==> src/rtl/ct_loader_pkg.sv <==
// ct_loader shared types and constants.
// FSM state encoding and seven-segment display codes.
package ct_loader_pkg;

    typedef enum logic [2:0] {
        S_IDLE,
        S_LOAD,
        S_WAIT_IDLE,
        S_START,
        S_WAIT_BUSY,
        S_WAIT_DONE,
        S_CAPTURE,
        S_REPORT
    } state_t;

    localparam logic [6:0] SEG_BLANK = 7'h7F;
    localparam logic [6:0] SEG_DASH  = 7'b0111111;

    localparam logic [23:0] KEY_NONE = 24'hFFFFFF;

endpackage

==> src/rtl/hex_seg7.sv <==
// Nibble to active-low seven-segment glyph.
// Bit order {g,f,e,d,c,b,a}; glyphs 0-9, A, b, C, d, E, F.
module hex_seg7 (
    input  logic [3:0] nib,
    output logic [6:0] seg
);

    // Glyph lookup
    always_comb begin
        seg = 7'h7F;
        unique case (nib)
            4'h0: seg = 7'h40;
            4'h1: seg = 7'h79;
            4'h2: seg = 7'h24;
            4'h3: seg = 7'h30;
            4'h4: seg = 7'h19;
            4'h5: seg = 7'h12;
            4'h6: seg = 7'h02;
            4'h7: seg = 7'h78;
            4'h8: seg = 7'h00;
            4'h9: seg = 7'h10;
            4'hA: seg = 7'h08;
            4'hB: seg = 7'h03;
            4'hC: seg = 7'h46;
            4'hD: seg = 7'h21;
            4'hE: seg = 7'h06;
            4'hF: seg = 7'h0E;
            default: seg = 7'h7F;
        endcase
    end

endmodule

==> src/rtl/ct_loader.sv <==
// Length-prefixed CT stream loader and doublecrack front end.
// Fills CT memory, runs one crack, shows the key on six digits.
module ct_loader #(
    parameter int START_TIMEOUT = 16
) (
    input  logic        clk,
    input  logic        rst_n,
    input  logic        s_valid,
    output logic        s_ready,
    input  logic [7:0]  s_data,
    output logic [7:0]  ct_addr,
    output logic [7:0]  ct_wrdata,
    output logic        ct_wren,
    output logic        crack_en,
    input  logic        crack_rdy,
    input  logic [23:0] crack_key,
    input  logic        crack_key_valid,
    output logic [23:0] key_out,
    output logic        key_found,
    output logic        done,
    output logic        err,
    output logic [6:0]  hex0,
    output logic [6:0]  hex1,
    output logic [6:0]  hex2,
    output logic [6:0]  hex3,
    output logic [6:0]  hex4,
    output logic [6:0]  hex5
);

    import ct_loader_pkg::*;

    localparam int TW = $clog2(START_TIMEOUT + 1);
    localparam logic [TW-1:0] TMO_LAST = TW'(START_TIMEOUT - 1);

    state_t        state;
    logic [8:0]    cnt;
    logic [7:0]    len;
    logic [TW-1:0] tmo;
    logic          hs;
    logic [6:0]    glyph [6];
    logic [6:0]    hex_q [6];

    assign hs = s_valid && s_ready;

    for (genvar i = 0; i < 6; i++) begin : g_dig
        hex_seg7 u_seg (
            .nib (key_out[4*i +: 4]),
            .seg (glyph[i])
        );
    end

    // Control FSM, registered CT write port and result capture
    always_ff @(posedge clk or negedge rst_n) begin
        if (!rst_n) begin
            state     <= S_IDLE;
            s_ready   <= 1'b0;
            ct_wren   <= 1'b0;
            ct_addr   <= 8'd0;
            ct_wrdata <= 8'd0;
            crack_en  <= 1'b0;
            cnt       <= 9'd0;
            len       <= 8'd0;
            tmo       <= '0;
            key_out   <= KEY_NONE;
            key_found <= 1'b0;
            done      <= 1'b0;
            err       <= 1'b0;
        end else begin
            ct_wren  <= hs;
            crack_en <= 1'b0;
            if (hs) begin
                ct_addr   <= (state == S_IDLE) ? 8'd0 : cnt[7:0];
                ct_wrdata <= s_data;
            end
            unique case (state)
                S_IDLE: begin
                    s_ready <= 1'b1;
                    if (hs) begin
                        len       <= s_data;
                        cnt       <= 9'd1;
                        done      <= 1'b0;
                        err       <= 1'b0;
                        key_found <= 1'b0;
                        key_out   <= KEY_NONE;
                        if (s_data == 8'd0) begin
                            s_ready <= 1'b0;
                            state   <= S_REPORT;
                        end else begin
                            state <= S_LOAD;
                        end
                    end
                end
                S_LOAD: begin
                    if (hs) begin
                        cnt <= cnt + 9'd1;
                        if (cnt == {1'b0, len}) begin
                            s_ready <= 1'b0;
                            state   <= S_WAIT_IDLE;
                        end
                    end
                end
                S_WAIT_IDLE: begin
                    if (crack_rdy && !ct_wren) begin
                        crack_en <= 1'b1;
                        state    <= S_START;
                    end
                end
                S_START: begin
                    tmo   <= '0;
                    state <= S_WAIT_BUSY;
                end
                S_WAIT_BUSY: begin
                    if (!crack_rdy) begin
                        state <= S_WAIT_DONE;
                    end else if (tmo == TMO_LAST) begin
                        err       <= 1'b1;
                        key_found <= 1'b0;
                        state     <= S_REPORT;
                    end else begin
                        tmo <= tmo + 1'b1;
                    end
                end
                S_WAIT_DONE: begin
                    if (crack_rdy) begin
                        state <= S_CAPTURE;
                    end
                end
                S_CAPTURE: begin
                    key_out   <= crack_key_valid ? crack_key : KEY_NONE;
                    key_found <= crack_key_valid;
                    state     <= S_REPORT;
                end
                S_REPORT: begin
                    done    <= 1'b1;
                    s_ready <= 1'b1;
                    state   <= S_IDLE;
                end
                default: begin
                    state <= S_IDLE;
                end
            endcase
        end
    end

    // Display register: blank, key glyphs or dashes
    always_ff @(posedge clk or negedge rst_n) begin
        if (!rst_n) begin
            for (int i = 0; i < 6; i++) begin
                hex_q[i] <= SEG_BLANK;
            end
        end else begin
            for (int i = 0; i < 6; i++) begin
                if (!done) begin
                    hex_q[i] <= SEG_BLANK;
                end else if (key_found) begin
                    hex_q[i] <= glyph[i];
                end else begin
                    hex_q[i] <= SEG_DASH;
                end
            end
        end
    end

    assign hex0 = hex_q[0];
    assign hex1 = hex_q[1];
    assign hex2 = hex_q[2];
    assign hex3 = hex_q[3];
    assign hex4 = hex_q[4];
    assign hex5 = hex_q[5];

endmodule

==> config.mk <==
export PLATFORM = asap7
export DESIGN_NAME = ct_loader
export DESIGN_NICKNAME = d
export VERILOG_FILES = /design/src/rtl/ct_loader_pkg.sv /design/src/rtl/hex_seg7.sv /design/src/rtl/ct_loader.sv
export SDC_FILE = /design/constraint.sdc
export NUM_CORES = 1
export LEC_CHECK = 0
export BUFFER_PORTS_ARGS = -buffer_cell BUFx2_ASAP7_75t_R
export CAP_MARGIN = 20
export CELL_PAD_IN_SITES_DETAIL_PLACEMENT = 1
export CELL_PAD_IN_SITES_GLOBAL_PLACEMENT = 1
export CORE_ASPECT_RATIO = 0.8
export CORE_MARGIN = 1.5
export CORE_UTILIZATION = 30
export CORNER = TC
export DETAILED_ROUTE_END_ITERATION = 8
export GPL_TIMING_DRIVEN = 0
export PLACE_DENSITY = 0.6
export SLEW_MARGIN = 30
export SYNTH_ARGS = -nofsm -noshare
export SYNTH_HDL_FRONTEND = slang
export SYNTH_HIERARCHICAL = 1
export SYNTH_MINIMUM_KEEP_SIZE = 0
export SYNTH_SLANG_ARGS = --single-unit
export TNS_END_PERCENT = 50
==> constraint.sdc <==
# times in ps, capacitances in fF
create_clock -name clk -period 970 [get_ports clk]
set_input_delay 145.5 -clock clk [delete_from_list [all_inputs] [get_ports clk]]
set_output_delay 145.5 -clock clk [all_outputs]
set_load 1 [all_outputs]
==> asap7_excerpts/config.mk <==
# Some lines of asap7/config.mk
# A value set with ?= is a default, which the design's own settings replace.
export DONT_USE_CELLS          = *x1p*_ASAP7* *xp*_ASAP7*
export DONT_USE_CELLS          += SDF* ICG*
export IO_PLACER_H             ?= M4
export IO_PLACER_V             ?= M5
export PLACE_DENSITY ?= 0.60
export MIN_ROUTING_LAYER       ?= M2
export MIN_CLK_ROUTING_LAYER   ?= M4
export MAX_ROUTING_LAYER       ?= M7
==> asap7_excerpts/tech.lef <==
# Some lines of asap7/lef/asap7_tech_1x_201209.lef
LAYER M1
  TYPE ROUTING ;
  DIRECTION VERTICAL ;
  PITCH 0.036 ;
  WIDTH 0.018 ;
END M1
LAYER M2
  TYPE ROUTING ;
  DIRECTION HORIZONTAL ;
  WIDTH 0.018 ;
  PITCH 0.045 0.036 ;
END M2
LAYER M3
  TYPE ROUTING ;
  DIRECTION VERTICAL ;
  PITCH 0.036 ;
  WIDTH 0.018 ;
END M3
LAYER M4
  TYPE ROUTING ;
  DIRECTION HORIZONTAL ;
  PITCH 0.048 ;
  WIDTH 0.024 ;
END M4
LAYER M5
  TYPE ROUTING ;
  DIRECTION VERTICAL ;
  PITCH 0.048 ;
  WIDTH 0.024 ;
END M5
LAYER M6
  TYPE ROUTING ;
  DIRECTION HORIZONTAL ;
  PITCH 0.064 ;
  WIDTH 0.032 ;
END M6
LAYER M7
  TYPE ROUTING ;
  DIRECTION VERTICAL ;
  PITCH 0.064 ;
  WIDTH 0.032 ;
  TYPE ROUTING ;
  DIRECTION VERTICAL ;
END M7
# Some lines of asap7/lef/asap7sc7p5t_28_R_1x_220121a.lef
SITE asap7sc7p5t
  CLASS CORE ;
  SIZE 0.054 BY 0.270 ;
END asap7sc7p5t
==> asap7_excerpts/setRC.tcl <==
# Some lines of asap7/setRC.tcl
# kohm/um and fF/um, for estimates until the routed wires are extracted.
set_layer_rc -layer M2 -resistance 4.62311E-02 -capacitance 1.84542E-01
set_layer_rc -layer M3 -resistance 3.63251E-02 -capacitance 1.53955E-01
set_layer_rc -layer M4 -resistance 2.03083E-02 -capacitance 1.89434E-01
set_layer_rc -layer M5 -resistance 1.93005E-02 -capacitance 1.71593E-01
set_layer_rc -layer M6 -resistance 1.18619E-02 -capacitance 1.76146E-01
set_layer_rc -layer M7 -resistance 1.25311E-02 -capacitance 1.47030E-01
set_wire_rc -signal -resistance 3.23151E-02 -capacitance 1.73323E-01
set_wire_rc -clock -resistance 5.13971E-02 -capacitance 1.44549E-01
==> asap7_excerpts/cells.lib <==
/* Excerpt of the cell library that the flow read, with its values unchanged. Cells: for some kinds
   of gate, the type with the most total area after synthesis of run 1. Some cells of the worst
   setup path after synthesis of run 1 are included. Delay tables are given for some arcs of that
   path. Of an arc's conditions, only those that set its delay on the path are kept. All files have
   the units and conditions of the first. Other cells, attributes and tables are omitted. */
/* asap7/lib/NLDM/asap7sc7p5t_AO_RVT_TT_nldm_211120.lib.gz */
library (asap7sc7p5t_AO_RVT_TT_nldm_211120) {
  delay_model : table_lookup;
  capacitive_load_unit (1,ff);
  leakage_power_unit : "1pW";
  time_unit : "1ps";
  voltage_unit : "1V";
  nom_temperature : 25;
  nom_voltage : 0.7;
  operating_conditions (PVT_0P7V_25C) {
    process : 1;
    temperature : 25;
    voltage : 0.7;
  }
  cell (AO21x1_ASAP7_75t_R) {
    area : 0.08748;
    leakage_power () {
      value : 121.333;
    }
    pin (Y) {
      direction : output;
      function : "(A1 * A2) + (B)";
    }
    pin (A1) {
      direction : input;
      capacitance : 0.556025;
    }
    pin (A2) {
      direction : input;
      capacitance : 0.57002;
    }
    pin (B) {
      direction : input;
      capacitance : 0.570737;
    }
  }
}
/* asap7/lib/NLDM/asap7sc7p5t_INVBUF_RVT_TT_nldm_220122.lib.gz */
library (asap7sc7p5t_INVBUF_RVT_TT_nldm_211120) {
  cell (INVx1_ASAP7_75t_R) {
    area : 0.04374;
    leakage_power () {
      value : 51.1588;
    }
    pin (Y) {
      direction : output;
      function : "!A";
    }
    pin (A) {
      direction : input;
      capacitance : 0.619928;
    }
  }
}
/* asap7/lib/NLDM/asap7sc7p5t_SEQ_RVT_TT_nldm_220123.lib */
library (asap7sc7p5t_SEQ_RVT_TT_nldm_220123) {
  cell (DFFASRHQNx1_ASAP7_75t_R) {
    area : 0.37908;
    leakage_power () {
      value : 288.555;
    }
    pin (QN) {
      direction : output;
      function : "IQN";
    }
    pin (CLK) {
      direction : input;
      capacitance : 0.462899;
    }
    pin (D) {
      direction : input;
      capacitance : 0.561679;
    }
    pin (RESETN) {
      direction : input;
      capacitance : 0.73979;
    }
    pin (SETN) {
      direction : input;
      capacitance : 1.07945;
    }
    ff (IQN,IQNN) {
      clear : "!SETN";
      clocked_on : "CLK";
      next_state : "!D";
      preset : "!RESETN";
    }
  }
}
/* asap7/lib/NLDM/asap7sc7p5t_SIMPLE_RVT_TT_nldm_211120.lib.gz */
library (asap7sc7p5t_SIMPLE_RVT_TT_nldm_211120) {
  lu_table_template (delay_template_7x7_x1) {
    variable_1 : input_net_transition;
    variable_2 : total_output_net_capacitance;
  }
  cell (AND2x4_ASAP7_75t_R) {
    area : 0.1458;
    pin (Y) {
      direction : output;
      function : "(A * B)";
      timing () {
        related_pin : "B";
        timing_sense : positive_unate;
        timing_type : combinational;
        cell_rise (delay_template_7x7_x1) {
          index_1 ("5, 10, 20, 40, 80, 160, 320");
          index_2 ("2.88, 5.76, 11.52, 23.04, 46.08, 92.16, 184.32");
          values ( \
            "18.6756, 22.2682, 28.5449, 40.2857, 63.2685, 109.031, 200.424", \
            "20.1789, 23.7591, 30.0405, 41.7883, 64.7817, 110.548, 201.936", \
            "23.3771, 26.9482, 33.2286, 44.9868, 67.9941, 113.772, 205.17", \
            "28.2726, 31.9331, 38.3142, 50.109, 73.11, 118.879, 210.289", \
            "34.775, 38.4717, 44.768, 56.6828, 79.77, 125.643, 216.998", \
            "43.2358, 47.1337, 53.5716, 65.3114, 88.4222, 134.665, 225.958", \
            "53.4335, 57.8262, 64.5998, 76.3532, 99.2799, 145.099, 236.736" \
          );
        }
      }
    }
    pin (A) {
      direction : input;
      capacitance : 1.02282;
    }
    pin (B) {
      direction : input;
      capacitance : 0.986417;
    }
  }
  cell (OR3x1_ASAP7_75t_R) {
    area : 0.08748;
    leakage_power () {
      value : 98.7865;
    }
    pin (Y) {
      direction : output;
      function : "(A) + (B) + (C)";
    }
    pin (A) {
      direction : input;
      capacitance : 0.591509;
    }
    pin (B) {
      direction : input;
      capacitance : 0.553062;
    }
    pin (C) {
      direction : input;
      capacitance : 0.553348;
    }
  }
  cell (OR5x1_ASAP7_75t_R) {
    area : 0.11664;
    pin (Y) {
      direction : output;
      function : "(A) + (B) + (C) + (D) + (E)";
      timing () {
        related_pin : "B";
        timing_sense : positive_unate;
        timing_type : combinational;
        cell_fall (delay_template_7x7_x1) {
          index_1 ("5, 10, 20, 40, 80, 160, 320");
          index_2 ("0.72, 1.44, 2.88, 5.76, 11.52, 23.04, 46.08");
          values ( \
            "40.2912, 44.8073, 52.0783, 63.9474, 84.4972, 122.653, 197.505", \
            "41.3453, 45.8883, 53.1285, 65.0112, 85.5596, 123.711, 198.561", \
            "43.4673, 48.015, 55.2629, 67.1346, 87.6673, 125.863, 200.691", \
            "47.8563, 52.3407, 59.5825, 71.4489, 92.0036, 130.148, 205.004", \
            "55.5851, 60.2643, 67.7799, 79.8665, 100.514, 138.732, 213.563", \
            "67.1004, 71.9537, 79.4567, 91.8224, 112.855, 151.625, 226.544", \
            "84.306, 89.5504, 97.5761, 110.228, 131.456, 170.203, 245.729" \
          );
        }
      }
    }
    pin (A) {
      direction : input;
      capacitance : 0.516661;
    }
    pin (B) {
      direction : input;
      capacitance : 0.469667;
    }
    pin (C) {
      direction : input;
      capacitance : 0.468006;
    }
    pin (D) {
      direction : input;
      capacitance : 0.468636;
    }
    pin (E) {
      direction : input;
      capacitance : 0.505944;
    }
  }
  cell (XOR2x2_ASAP7_75t_R) {
    area : 0.16038;
    pin (Y) {
      direction : output;
      function : "(A * !B) + (!A * B)";
      timing () {
        related_pin : "B";
        timing_sense : negative_unate;
        timing_type : combinational;
        when : "A";
        cell_rise (delay_template_7x7_x1) {
          index_1 ("5, 10, 20, 40, 80, 160, 320");
          index_2 ("1.44, 2.88, 5.76, 11.52, 23.04, 46.08, 92.16");
          values ( \
            "32.5345, 36.3248, 42.84, 54.7157, 77.7193, 123.356, 214.509", \
            "34.2749, 38.0655, 44.5554, 56.4433, 79.4343, 125.095, 216.234", \
            "37.7394, 41.5295, 48.0387, 59.902, 82.9035, 128.555, 219.702", \
            "43.6157, 47.4716, 53.9766, 65.8144, 88.7999, 134.452, 225.6", \
            "52.0016, 55.7896, 62.2897, 74.1808, 97.1982, 142.854, 233.986", \
            "63.9462, 67.7605, 74.2719, 86.1931, 109.219, 154.952, 246.014", \
            "81.2097, 85.0174, 91.5746, 103.507, 126.559, 172.199, 263.328" \
          );
        }
      }
    }
    pin (A) {
      direction : input;
      capacitance : 0.920837;
    }
    pin (B) {
      direction : input;
      capacitance : 0.972031;
    }
  }
}
Cells and area after synthesis of run 1, for the excerpt's cell types
{"cell_type": "DFFASRHQNx1", "n": 113, "total_area_um2": 42.836}
{"cell_type": "AO21x1", "n": 76, "total_area_um2": 6.648}
{"cell_type": "INVx1", "n": 137, "total_area_um2": 5.992}
{"cell_type": "OR3x1", "n": 52, "total_area_um2": 4.549}
{"cell_type": "XOR2x2", "n": 8, "total_area_um2": 1.283}
{"cell_type": "AND2x4", "n": 6, "total_area_um2": 0.875}
{"cell_type": "OR5x1", "n": 2, "total_area_um2": 0.233}
{"cell_type": "types not in the excerpt (31)", "n": 275, "total_area_um2": 28.883}
{"cell_type": "all cells", "n": 669, "total_area_um2": 91.300}

Cell delays on the worst setup path before layout of run 1
Ideal clock, no wire load.
{"block": "synth_launch", "path_type": "input -> register", "port_arrival_ps": 145.5}
{"cell_type": "INVx1", "arc": "A -> Y", "edges": "rise -> fall", "input_slew_ps": 0.0, "fanout": 2, "load_cap_fF": 1.06, "cell_delay_ps": 5.4, "t_out_ps": 150.9}
{"cell_type": "OR5x1", "arc": "B -> Y", "edges": "fall -> fall", "input_slew_ps": 8.1, "fanout": 5, "load_cap_fF": 3.11, "cell_delay_ps": 53.7, "t_out_ps": 204.6}
{"cell_type": "OR5x1", "arc": "E -> Y", "edges": "fall -> fall", "input_slew_ps": 33.3, "fanout": 4, "load_cap_fF": 3.01, "cell_delay_ps": 62.9, "t_out_ps": 267.5}
{"cell_type": "OR3x1", "arc": "C -> Y", "edges": "fall -> fall", "input_slew_ps": 32.7, "fanout": 2, "load_cap_fF": 1.51, "cell_delay_ps": 37.4, "t_out_ps": 304.9}
{"cell_type": "XOR2x2", "arc": "B -> Y", "edges": "fall -> rise", "input_slew_ps": 18.1, "fanout": 1, "load_cap_fF": 0.99, "cell_delay_ps": 35.9, "t_out_ps": 340.8}
{"cell_type": "AND2x4", "arc": "B -> Y", "edges": "rise -> rise", "input_slew_ps": 10.8, "fanout": 1, "load_cap_fF": 0.56, "cell_delay_ps": 17.6, "t_out_ps": 358.3}
{"block": "synth_path_end", "t_arrival_ps": 358.3, "required_ps": 951.4, "setup_slack_ps": 593.0}

==> results.tsv, run 1 <==
stage	metric	value	unit
logic_synthesis	post-synthesis xor/xnor area fraction	0.0281	
logic_synthesis	Simple-Gate Fraction of Synth Area	0.189	
timing	Final Critical Period	393	ps
critical_path	CP Cell Sequence	BUFx2, BUFx2, INVx1, BUFx2	
logic_synthesis	post-synthesis compound-gate area fraction	0.190	
timing	total negative slack	0	ps
floorplan	die width	22.5	um
logic_synthesis	adder-cell area share of the yosys netlist	0.00862	
timing	Setup-failing EPs final	0	
logic_synthesis	synth unique cells	38	
floorplan	core box area	299	um^2
placement	pre-CTS setup slack	535	ps
critical_path	Worst Setup End Kind	output pin	
critical_path	CP arrival	247	ps
route	routed via count	6684	
route	DRT Pass-1 Iters	4	
logic_synthesis	Synth warnings	38	
critical_path	CP max stage delay	55	ps
floorplan	Rows	57	
placement	Post-DP Area	110	um^2
logic_synthesis	Yosys reg bits	113	
floorplan	Initial Util	0.305	
cells_and_area	design area	114	um^2
clock_network	CTS resizes	0	
logic_synthesis	sequential-to-total area share from yosys stat	0.469	
hold_path	hold path cells	1	
hold_path	type of the most critical hold path	flop to flop	
timing	Worst slew margin	0.679	
critical_path	Setup CP Type	flop to output pin	
clock_network	Hold Buf Count CTS	0	
logic_synthesis	most frequent cells after synthesis	137 x INVx1, 113 x DFFASRHQNx1, 76 x AO21x1, 52 x OR3x1, 40 x AND3x1	
logic_synthesis	largest area contributor in the netlist	DFFASRHQNx1	
critical_path	Top delay family on crit path	buffers and inverters	
hold_path	min-delay src	ct_addr[1]	
critical_path	Buf/Inv on CP	4	
power_and_ir_drop	leakage dissipation	0.0877	uW
cells_and_area	# diodes	0	
critical_path	worst r2r src	state[1]	
timing	Clock Skew	6.47	ps
clock_network	H-tree Lvls	4	
flow_run	maxcap violations	0	
critical_path	crit-path most repeated cell	BUFx2	
logic_synthesis	FFs w/ async S/R, synth	1.00	
clock_network	post-CTS setup buffers	0	
timing	RSZ-0062 raised after global routing	no	
critical_path	cell count along the critical path	4	
grt	M2 Track Usage GR	0.159	
clock_network	CTS clk-pin slew, worst paths	16	ps
grt	grt ovf	0	
grt	total global-route track usage	0.0632	
logic_synthesis	largest family of logic cells by synthesized area	compound AO/OA/AOI/OAI gates	
timing	fmax	2550	MHz
grt	GR Layer Usage M4	0.0236	
route	initial drt markers	135	
timing	Slew Viols, Final	0	
placement	port bufs	124	
timing	Worst Slack Setup Final	577	ps
route	DR vias/cell	6.35	
floorplan	die area	419	um^2
timing	period utilisation layout	0.405	
clock_network	CTS root buf	BUFx4	
critical_path	Worst Setup Start Kind	flop	
floorplan	I/O Pins	125	
cells_and_area	share of cells above drive strength 1	0.310	
route	drt wl/cell	2.04	um
logic_synthesis	Yosys top cell area share	0.469	
grt	largest net degree at the start of global routing	49	
grt	M3 GRT Util	0.112	
timing	Worst-Margin Slew	103	ps
status	status	complete, no violations	
critical_path	Worst R2R Path Depth	7	
critical_path	crit-path max FO	10	
cells_and_area	number of fill cells in the layout	1860	
logic_synthesis	synthesized instance count	669	
timing	worst hold slack	57.3	ps
placement	DPL Wire Length	1.63	mm
logic_synthesis	most common cell in the netlist	INVx1	
logic_synthesis	Mapped Avg Cell Area	0.136	um^2
clock_network	worst skew pair latency	85	ps
grt	first-pass GRT wire length	3.38	mm
logic_synthesis	Synth area leaders	DFFASRHQNx1 47%, AO21x1 7.3%, INVx1 6.6%	
grt	gr busiest metal	M2	
route	# DRC	0	
placement	GP Congestion	0.521	
critical_path	WP data required	825	ps
power_and_ir_drop	power per cell area	7580	nW/um^2
clock_network	CTS sink count	113	
timing	Final Hold Vio Count	0	
cells_and_area	Nets	963	
clock_network	CTS tree	done	
logic_synthesis	ys flop type	DFFASRHQNx1	
clock_network	worst-case clock buffer depth	2	
power_and_ir_drop	worst vdd ir	0.00170	V
cells_and_area	fin util	0.383	
clock_network	total CTS buffers	17	
route	Routed Antenna Nets	0	
cells_and_area	P&R area growth vs syn	25.3	%
floorplan	chip height	18.6	um
critical_path	Worst path slowest cell	DFFASRHQNx1	
logic_synthesis	synthesized area	91.3	um^2
route	Total Routed Length	2.15	mm
critical_path	Worst setup startpoint	done	
grt	number of global-route vias before repair	6264	
[through the flow]
stage,total power [uW],cells
after floorplan,620,781
after global placement,720,1019
after detailed placement,722,1021
after CTS,876,1053
after global routing,907,1053
final,867,1053
[cell families (layout without fill, tap and decap cells)]
| logic type | after synthesis | count (layout) |
|---|---|---|
| other | 1 | 113 |
| AND/OR/NAND/NOR | 188 | 188 |
| adder cells (fa/ha/maj) | 6 | 6 |
| AO/OA/AOI/OAI | 157 | 157 |
| buffers and inverters | 188 | 346 |
| flip-flops | 113 | 113 |
| XOR/XNOR | 16 | 16 |
[metal layers]
metal  part of all wire  routed length, um
M2                 0.47               1000
M3                 0.44                948
M4                0.062                133
M5                0.030                 64
M6                    0                  0
M7                    0                  0
[cell usage in the layout (no fill, tap or decap), types with 6 or more instances in the layout]
master and n:
AND4x1 8, AO21x2 6, OAI22x1 8, NAND2x1 10, TIEHIx1 113, NOR2x1 28
OAI21x1 10, AO22x1 6, AOI22x1 25, AO21x1 76, DFFASRHQNx1 113, INVx2 7
AO32x1 6, OA21x2 7, XOR2x2 8, XNOR2x2 8, INVx1 137, INVx3 6
OR3x1 52, MAJx2 6, BUFx10 18, INVx4 11, AO221x1 6, BUFx2 146
AND2x4 6, AND2x2 28, OR2x2 7, BUFx6f 10, AND3x1 40
[cell type report]
type                       instances  area, um^2  share of cell area
sequential                       113        42.8               0.374
multi-input combinational        367        38.0               0.332
timing repair buffer             126        9.99              0.0873
inverter                         151        7.04              0.0615
tie                              113        4.94              0.0432
clock buffer                      20        3.95              0.0345
buffer                            37        3.43              0.0299
tap                              114        3.32              0.0290
clock inverter                    12       0.977             0.00854
[state kept, by name (all words and copies together), names as in the netlist, 3 cells and up]
signal and count:
hex5 7, cnt 9, hex1 7, hex3 7, tmo 5, ct_addr 8, state 3, hex4 7
hex0 7, key_out 24, hex2 7, ct_wrdata 8, len 8
[path summary, 6_finish.rpt]
kind | endpoint | slack (ps)
setup / recovery | done | 577
min in group asynchronous | key_out[10] | 65
hold reg to reg | ct_addr[1] | 57
hold / removal | ct_addr[1] | 57
setup reg to reg | cnt[8] | 625
max in group asynchronous | key_out[19] | 783
[report_power, final]
group          total (uW)  leakage, uW  switching (uW)  internal (uW)
clock                 153      0.00698            64.0           89.1
combinational         458       0.0598             226            232
sequential            256       0.0209            38.8            217
total                 867       0.0877             329            539
Power figures use the tool's default switching activity.
==> run 2, diff against run 1 <==
==> constraint.sdc (replaced) <==
# times in ps, capacitances in fF
create_clock -name clk -period 400 [get_ports clk]
set_input_delay 60 -clock clk [delete_from_list [all_inputs] [get_ports clk]]
set_output_delay 60 -clock clk [all_outputs]
set_load 1 [all_outputs]
==> run 2 against run 1 <==
  * Clock skew is essentially flat
  * First-iteration DRC count grew 3.7%
  * Setup slack lost 520 ps
  * Clock-buffer cell count is the same
  * Sequential share of layout area shrank 0.79 points
  * Critical path type is now flop to flop
==> results.tsv, run 2 (synthesis gave the netlist of run 1 again) <==
stage	metric	value	unit	change
status	status	complete, no violations		
clock_network	worst skew pair latency	85	ps	about the same
timing	Final Hold Vio Count	0		unchanged
route	Total Routed Length	2.19	mm	+1.8%
cells_and_area	share of cells above drive strength 1	0.334		+0.0241
clock_network	CTS resizes	0		unchanged
timing	worst hold slack	6.77	ps	-50.6 ps
timing	period utilisation layout	0.862		
route	DR vias/cell	6.25		-1.5%
route	DR WL M3	987	um	+4.1%
cells_and_area	# diodes	0		unchanged
cells_and_area	Multi-input gate area	38.0	um^2	unchanged
cells_and_area	fin util	0.391		+0.00828
floorplan	die area	419	um^2	unchanged
grt	largest net degree at the start of global routing	49		unchanged
placement	DPL Wire Length	1.63	mm	unchanged
cells_and_area	commonest non-fill, non-tap cell in the layout	BUFx2		
clock_network	worst-case clock buffer depth	2		unchanged
timing	RSZ-0062 raised after global routing	no		
route	initial drt markers	140		+3.7%
placement	port bufs	124		unchanged
timing	Worst slew margin	0.541		-0.138
clock_network	CTS clk-pin slew, worst paths	15	ps	about the same
cells_and_area	Top reg by flops	key_out		
route	WL M4	131	um	-1.5%
clock_network	CTS root buf	BUFx4		
route	# DRC	0		unchanged
clock_network	CTS sink count	113		unchanged
flow_run	maxcap violations	0		unchanged
cells_and_area	commonest cells after routing, fill and taps aside	180 x BUFx2, 137 x INVx1, 113 x DFFASRHQNx1, 113 x TIEHIx1, 76 x AO21x1		
cells_and_area	top flop regs	key_out: 24 flops, cnt: 9 flops		
cells_and_area	final cell count without fillers	1087		+3.2%
cells_and_area	register area	42.8	um^2	unchanged
floorplan	chip height	18.6	um	unchanged
route	Routed Antenna Nets	0		unchanged
cells_and_area	P&R area growth vs syn	28.1	%	
critical_path	Worst Setup End Kind	flop		
timing	Worst-Margin Slew	147	ps	+44.3 ps
grt	first-pass GRT wire length	3.46	mm	+2.3%
hold_path	type of the most critical hold path	input port to flop		
floorplan	Initial Util	0.305		unchanged
route	DRT Pass-1 Iters	2		-2
power_and_ir_drop	power per cell area	18000	nW/um^2	+140%
clock_network	CTS tree	done		
placement	DP Cell Count	1021		unchanged
route	M2 wire length	1.01	mm	+0.80%
timing	fmax	2900	MHz	
floorplan	Rows	57		unchanged
cells_and_area	Largest register FFs	24		unchanged
grt	total global-route track usage	0.0645		+0.00129
critical_path	crit-path max FO	9		-1
cells_and_area	number of fill cells in the layout	1889		+1.6%
grt	number of global-route vias before repair	6429		+2.6%
timing	Setup-failing EPs final	0		unchanged
critical_path	Worst Setup Start Kind	flop		
critical_path	WP data required	464	ps	-361 ps
floorplan	die width	22.5	um	unchanged
timing	Clock Skew	6.47	ps	+0.00755 ps
timing	Slew Viols, Final	0		unchanged
power_and_ir_drop	leakage dissipation	0.0900	uW	+2.6%
clock_network	total CTS buffers	17		unchanged
floorplan	I/O Pins	125		unchanged
cells_and_area	Nets	997		+3.5%
floorplan	core box area	299	um^2	unchanged
route	drt wl/cell	2.01	um	-1.4%
power_and_ir_drop	worst vdd ir	0.00413	V	+140%
route	routed via count	6793		+1.6%
timing	Final Critical Period	345	ps	
clock_network	H-tree Lvls	4		unchanged
critical_path	Setup CP Type	flop to flop		
critical_path	CP arrival	408	ps	+161 ps
placement	GP Congestion	0.521		unchanged
grt	grt ovf	0		unchanged
-- run 2: timing repair --
item,4_1_cts,5_1_grt
hold buffers,34,0
hold endpoints to repair,55,0
setup buffers,0,0
endpoints found under the setup margin,0,0
-- run 2: layout make-up --
class,count,share of cell area
clock buffer,20,0.0338
timing repair buffer,160,0.107
clock inverter,12,0.00836
buffer,37,0.0293
inverter,151,0.0602
multi-input combinational,367,0.325
sequential,113,0.366
tie,113,0.0423
tap,114,0.0284
-- run 2: through the flow --
step,area [um^2],worst slack [ps],setup TNS [ps],total power (uW)
finish,117,55.3,0,2110
global route,117,47.5,0,2210
CTS,117,55.0,0,2130
detailed placement,110,50.7,0,1750
global placement,109,-29.8,-926,1750
floorplan,96.2,78.4,0,1500
-- run 2: final timing paths --
check                                 from          to  slack, ps  cells after the start
worst max register to register    state[1]      cnt[8]         55                      7
worst max-delay path              state[1]      cnt[8]         55                      7
worst min-delay path             crack_rdy    crack_en          7                      2
max in group asynchronous            rst_n     hex4[2]        282                      3
worst min register to register  ct_addr[1]  ct_addr[1]         57                      1
min in group asynchronous            rst_n     hex3[6]         12                      3
-- run 2: where the power goes --
group | switching [uW] | leakage, uW | total [uW] | internal (uW)
Clock | 155 | 0.00698 | 372 | 216
Combinational | 549 | 0.0621 | 1120 | 568
Sequential | 94.0 | 0.0209 | 621 | 527
-- run 2: critical path, cell delays in order, from the launching register on --
cell and delay [ps]:
DFFASRHQNx1 59, BUFx6f 25, NAND2x2 12, OR5x1 64
OR5x1 68, OR3x1 40, XOR2x2 37, AND2x4 18
-- run 2: layer usage --
metal / vias up / global-route usage / share of wire
M1: 2656 / - / -
M2: 3814 / 0.161 / 0.46
M3: 250 / 0.117 / 0.45
M4: 73 / 0.0238 / 0.060
M5: 0 / 0.0153 / 0.026
M6: 0 / 0 / 0
M7: - / 0 / 0
==> run 3, diff against run 2 <==
--- a/config.mk
+++ b/config.mk
@@ -19,7 +19,5 @@
 export SLEW_MARGIN = 30
 export SYNTH_ARGS = -nofsm -noshare
 export SYNTH_HDL_FRONTEND = slang
-export SYNTH_HIERARCHICAL = 1
-export SYNTH_MINIMUM_KEEP_SIZE = 0
 export SYNTH_SLANG_ARGS = --single-unit
 export TNS_END_PERCENT = 50
==> run 3 against run 2 <==
  * Global-route usage hardly changed
  * Sequential power is 3.4% lower
  * Area after synthesis decreased by 2.3%
  * Critical path type unchanged
  * Largest cell class unchanged
==> results.tsv, run 3 <==
stage	metric	value	unit	change
status	status	complete, no violations		
power_and_ir_drop	power per cell area	16800	nW/um^2	-7.0%
grt	gr busiest metal	M2		
route	DR WL M3	999	um	+1.2%
logic_synthesis	Yosys reg bits	113		unchanged
cells_and_area	# diodes	0		unchanged
hold_path	min-delay src	crack_key[14]		
clock_network	CTS sink count	113		unchanged
grt	first-pass GRT wire length	3.41	mm	-1.5%
grt	grt ovf	0		unchanged
route	DRT Pass-1 Iters	4		+2
cells_and_area	final cell count without fillers	1063		-2.2%
critical_path	WP data required	464	ps	about the same
power_and_ir_drop	worst vdd ir	0.00363	V	-12%
logic_synthesis	largest area contributor in the netlist	DFFASRHQNx1		
hold_path	type of the most critical hold path	input port to flop		
clock_network	total CTS buffers	17		unchanged
cells_and_area	P&R area growth vs syn	29.5	%	
power_and_ir_drop	leakage dissipation	0.0862	uW	-4.2%
grt	number of global-route vias before repair	6243		-2.9%
hold_path	hold path cells	4		+2
timing	Final Critical Period	313	ps	-32.0 ps
floorplan	chip height	18.4	um	-0.97%
timing	RSZ-0062 raised after global routing	no		
timing	fmax	3200	MHz	+10%
flow_run	maxcap violations	0		unchanged
grt	M3 GRT Util	0.118		+0.000967
route	WL M4	110	um	-16%
critical_path	Worst Setup Start Kind	flop		
floorplan	I/O Pins	125		unchanged
timing	worst hold slack	11.8	ps	+5.07 ps
logic_synthesis	sequential-to-total area share from yosys stat	0.480		+0.0111
cells_and_area	Top reg by flops	key_out		
logic_synthesis	synth unique cells	33		-13%
clock_network	CTS clk-pin slew, worst paths	14	ps	about the same
cells_and_area	share of cells above drive strength 1	0.353		+0.0193
clock_network	H-tree Lvls	4		unchanged
clock_network	CTS root buf	BUFx4		
timing	Clock Skew	5.43	ps	-1.04 ps
clock_network	CTS tree	done		
hold_path	hold path endpoint	key_out[14]		
route	Routed Antenna Nets	0		unchanged
route	M2 wire length	963	um	-4.7%
grt	M2 Track Usage GR	0.159		-0.00114
floorplan	die area	410	um^2	-2.0%
route	routed via count	6697		-1.4%
grt	GR Layer Usage M4	0.0201		-0.00374
critical_path	reg-to-reg endpoint	cnt[6]		
cells_and_area	Nets	975		-2.2%
logic_synthesis	synthesized instance count	645		-3.6%
timing	Setup-failing EPs final	0		unchanged
critical_path	R2R setup slack	87	ps	+32 ps
critical_path	Setup CP Type	flop to flop		
route	DR vias/cell	6.30		+0.81%
logic_synthesis	synthesized area	89.2	um^2	-2.3%
logic_synthesis	most frequent cells after synthesis	130 x INVx1, 113 x DFFASRHQNx1, 62 x AO21x1, 41 x BUFx2, 34 x NOR2x1		
logic_synthesis	FFs w/ async S/R, synth	1.00		unchanged
placement	DP Cell Count	996		-2.4%
clock_network	worst-case clock buffer depth	2		unchanged
clock_network	worst skew pair latency	84	ps	about the same
floorplan	core box area	291	um^2	-2.8%
cells_and_area	commonest cells after routing, fill and taps aside	202 x BUFx2, 130 x INVx1, 113 x DFFASRHQNx1, 113 x TIEHIx1, 62 x AO21x1		
logic_synthesis	Yosys top cell area share	0.480		+0.0111
timing	Final Hold Vio Count	0		unchanged
logic_synthesis	Synth warnings	1		-97%
placement	GP Congestion	0.542		+4.0%
critical_path	Worst Setup End Kind	flop		
route	drt wl/cell	2.03	um	+0.95%
critical_path	crit-path max FO	6		-3
cells_and_area	number of fill cells in the layout	1841		-2.5%
timing	Worst-Margin Slew	93.6	ps	-53.2 ps
cells_and_area	Largest register FFs	24		unchanged
timing	Worst slew margin	0.707		+0.166
logic_synthesis	Synth area leaders	DFFASRHQNx1 48%, INVx1 6.4%, AO21x1 6.1%		
floorplan	die width	22.3	um	-1.0%
floorplan	Initial Util	0.307		+0.00167
route	# DRC	0		unchanged
clock_network	CTS resizes	0		unchanged
cells_and_area	commonest non-fill, non-tap cell in the layout	BUFx2		
route	Total Routed Length	2.16	mm	-1.3%
critical_path	CP arrival	377	ps	-32 ps
placement	port bufs	124		unchanged
logic_synthesis	Mapped Avg Cell Area	0.138	um^2	+1.3%
floorplan	Rows	56		-1.8%
critical_path	Worst R2R Path Depth	5		-2
timing	period utilisation layout	0.782		-0.0800
placement	DPL Wire Length	1.63	mm	+0.33%
critical_path	worst r2r src	cnt[0]		
cells_and_area	top flop regs	key_out: 24 flops, cnt: 9 flops		
logic_synthesis	most common cell in the netlist	INVx1		
grt	largest net degree at the start of global routing	46		-6.1%
route	initial drt markers	106		-24%
timing	Slew Viols, Final	0		unchanged
logic_synthesis	ys flop type	DFFASRHQNx1		
grt	total global-route track usage	0.0649		+0.000398
## run 3: worst max path at each step
stage                 from         end  slack, ps  cells past startpoint
floorplan           cnt[0]      cnt[6]        105                      5
global placement     rst_n  key_out[6]        -34                      1
detailed placement  cnt[0]      cnt[6]         91                      5
CTS                 cnt[0]      cnt[6]         86                      5
global route        cnt[0]      cnt[6]         81                      5
finish              cnt[0]      cnt[6]         87                      5
## run 3: area by class of cell
class                   count  area [um^2]  share of cell area
repair buffers            162         12.9               0.111
flip-flops and latches    113         42.8               0.371
clock buffers              26         4.78              0.0414
plain buffers              44         3.25              0.0282
tie cells                 113         4.94              0.0428
clock inverters             6        0.481             0.00417
well taps                 112         3.27              0.0283
multi-input cells         357         37.4               0.324
inverters                 130         5.69              0.0492
## run 3: critical path: stages (launching register included)
cell,delay [ps]
DFFASRHQNx1,79
OR2x2,36
OR5x1,67
OR4x1,54
XOR2x2,39
AND2x4,18
## run 3: what timing repair did
item                      in CTS  in global routing
setup buffers                  0                  0
hold buffers                  34                  1
hold endpoints to repair      76                  2
## run 3: stage by stage
stage / util / instance area (um^2) / setup WS (ps) / power (uW) / setup TNS (ps)
floorplan: - / 94.1 / 105 / 1330 / 0
global placement: 0.366 / 106 / -34.2 / 1550 / -1391
detailed placement: 0.370 / 108 / 90.9 / 1560 / 0
CTS: 0.397 / 115 / 86.2 / 1960 / 0
global route: 0.397 / 115 / 81.2 / 2030 / 0
finish: 0.397 / 115 / 87.3 / 1940 / 0
## run 3: power breakdown
part           internal, uW  switching [uW]  total [uW]
registers               520            79.1         600
clock network           248             143         391
logic                   457             489         946
total                  1230             711        1940
## run 3: logic make-up (layout without fill, tap and decap cells)
kind of cell / after synthesis / in the layout / synth area share
flops: 113 / 113 / 0.480
buf+inv: 174 / 368 / 0.100
xor+xnor: 18 / 18 / 0.0324
fa+ha+maj: 5 / 5 / 0.00736
simple gates: 168 / 168 / 0.169
other cells: 1 / 113 / 0.000490
compound gates: 166 / 166 / 0.211
## run 3: metal layers
| layer | part of all wire | vias to the layer above |
|---|---|---|
| M7 | 0 | - |
| M6 | 0 | 0 |
| M5 | 0.041 | 2 |
| M4 | 0.051 | 100 |
| M3 | 0.46 | 269 |
| M2 | 0.45 | 3744 |
| M1 | - | 2582 |
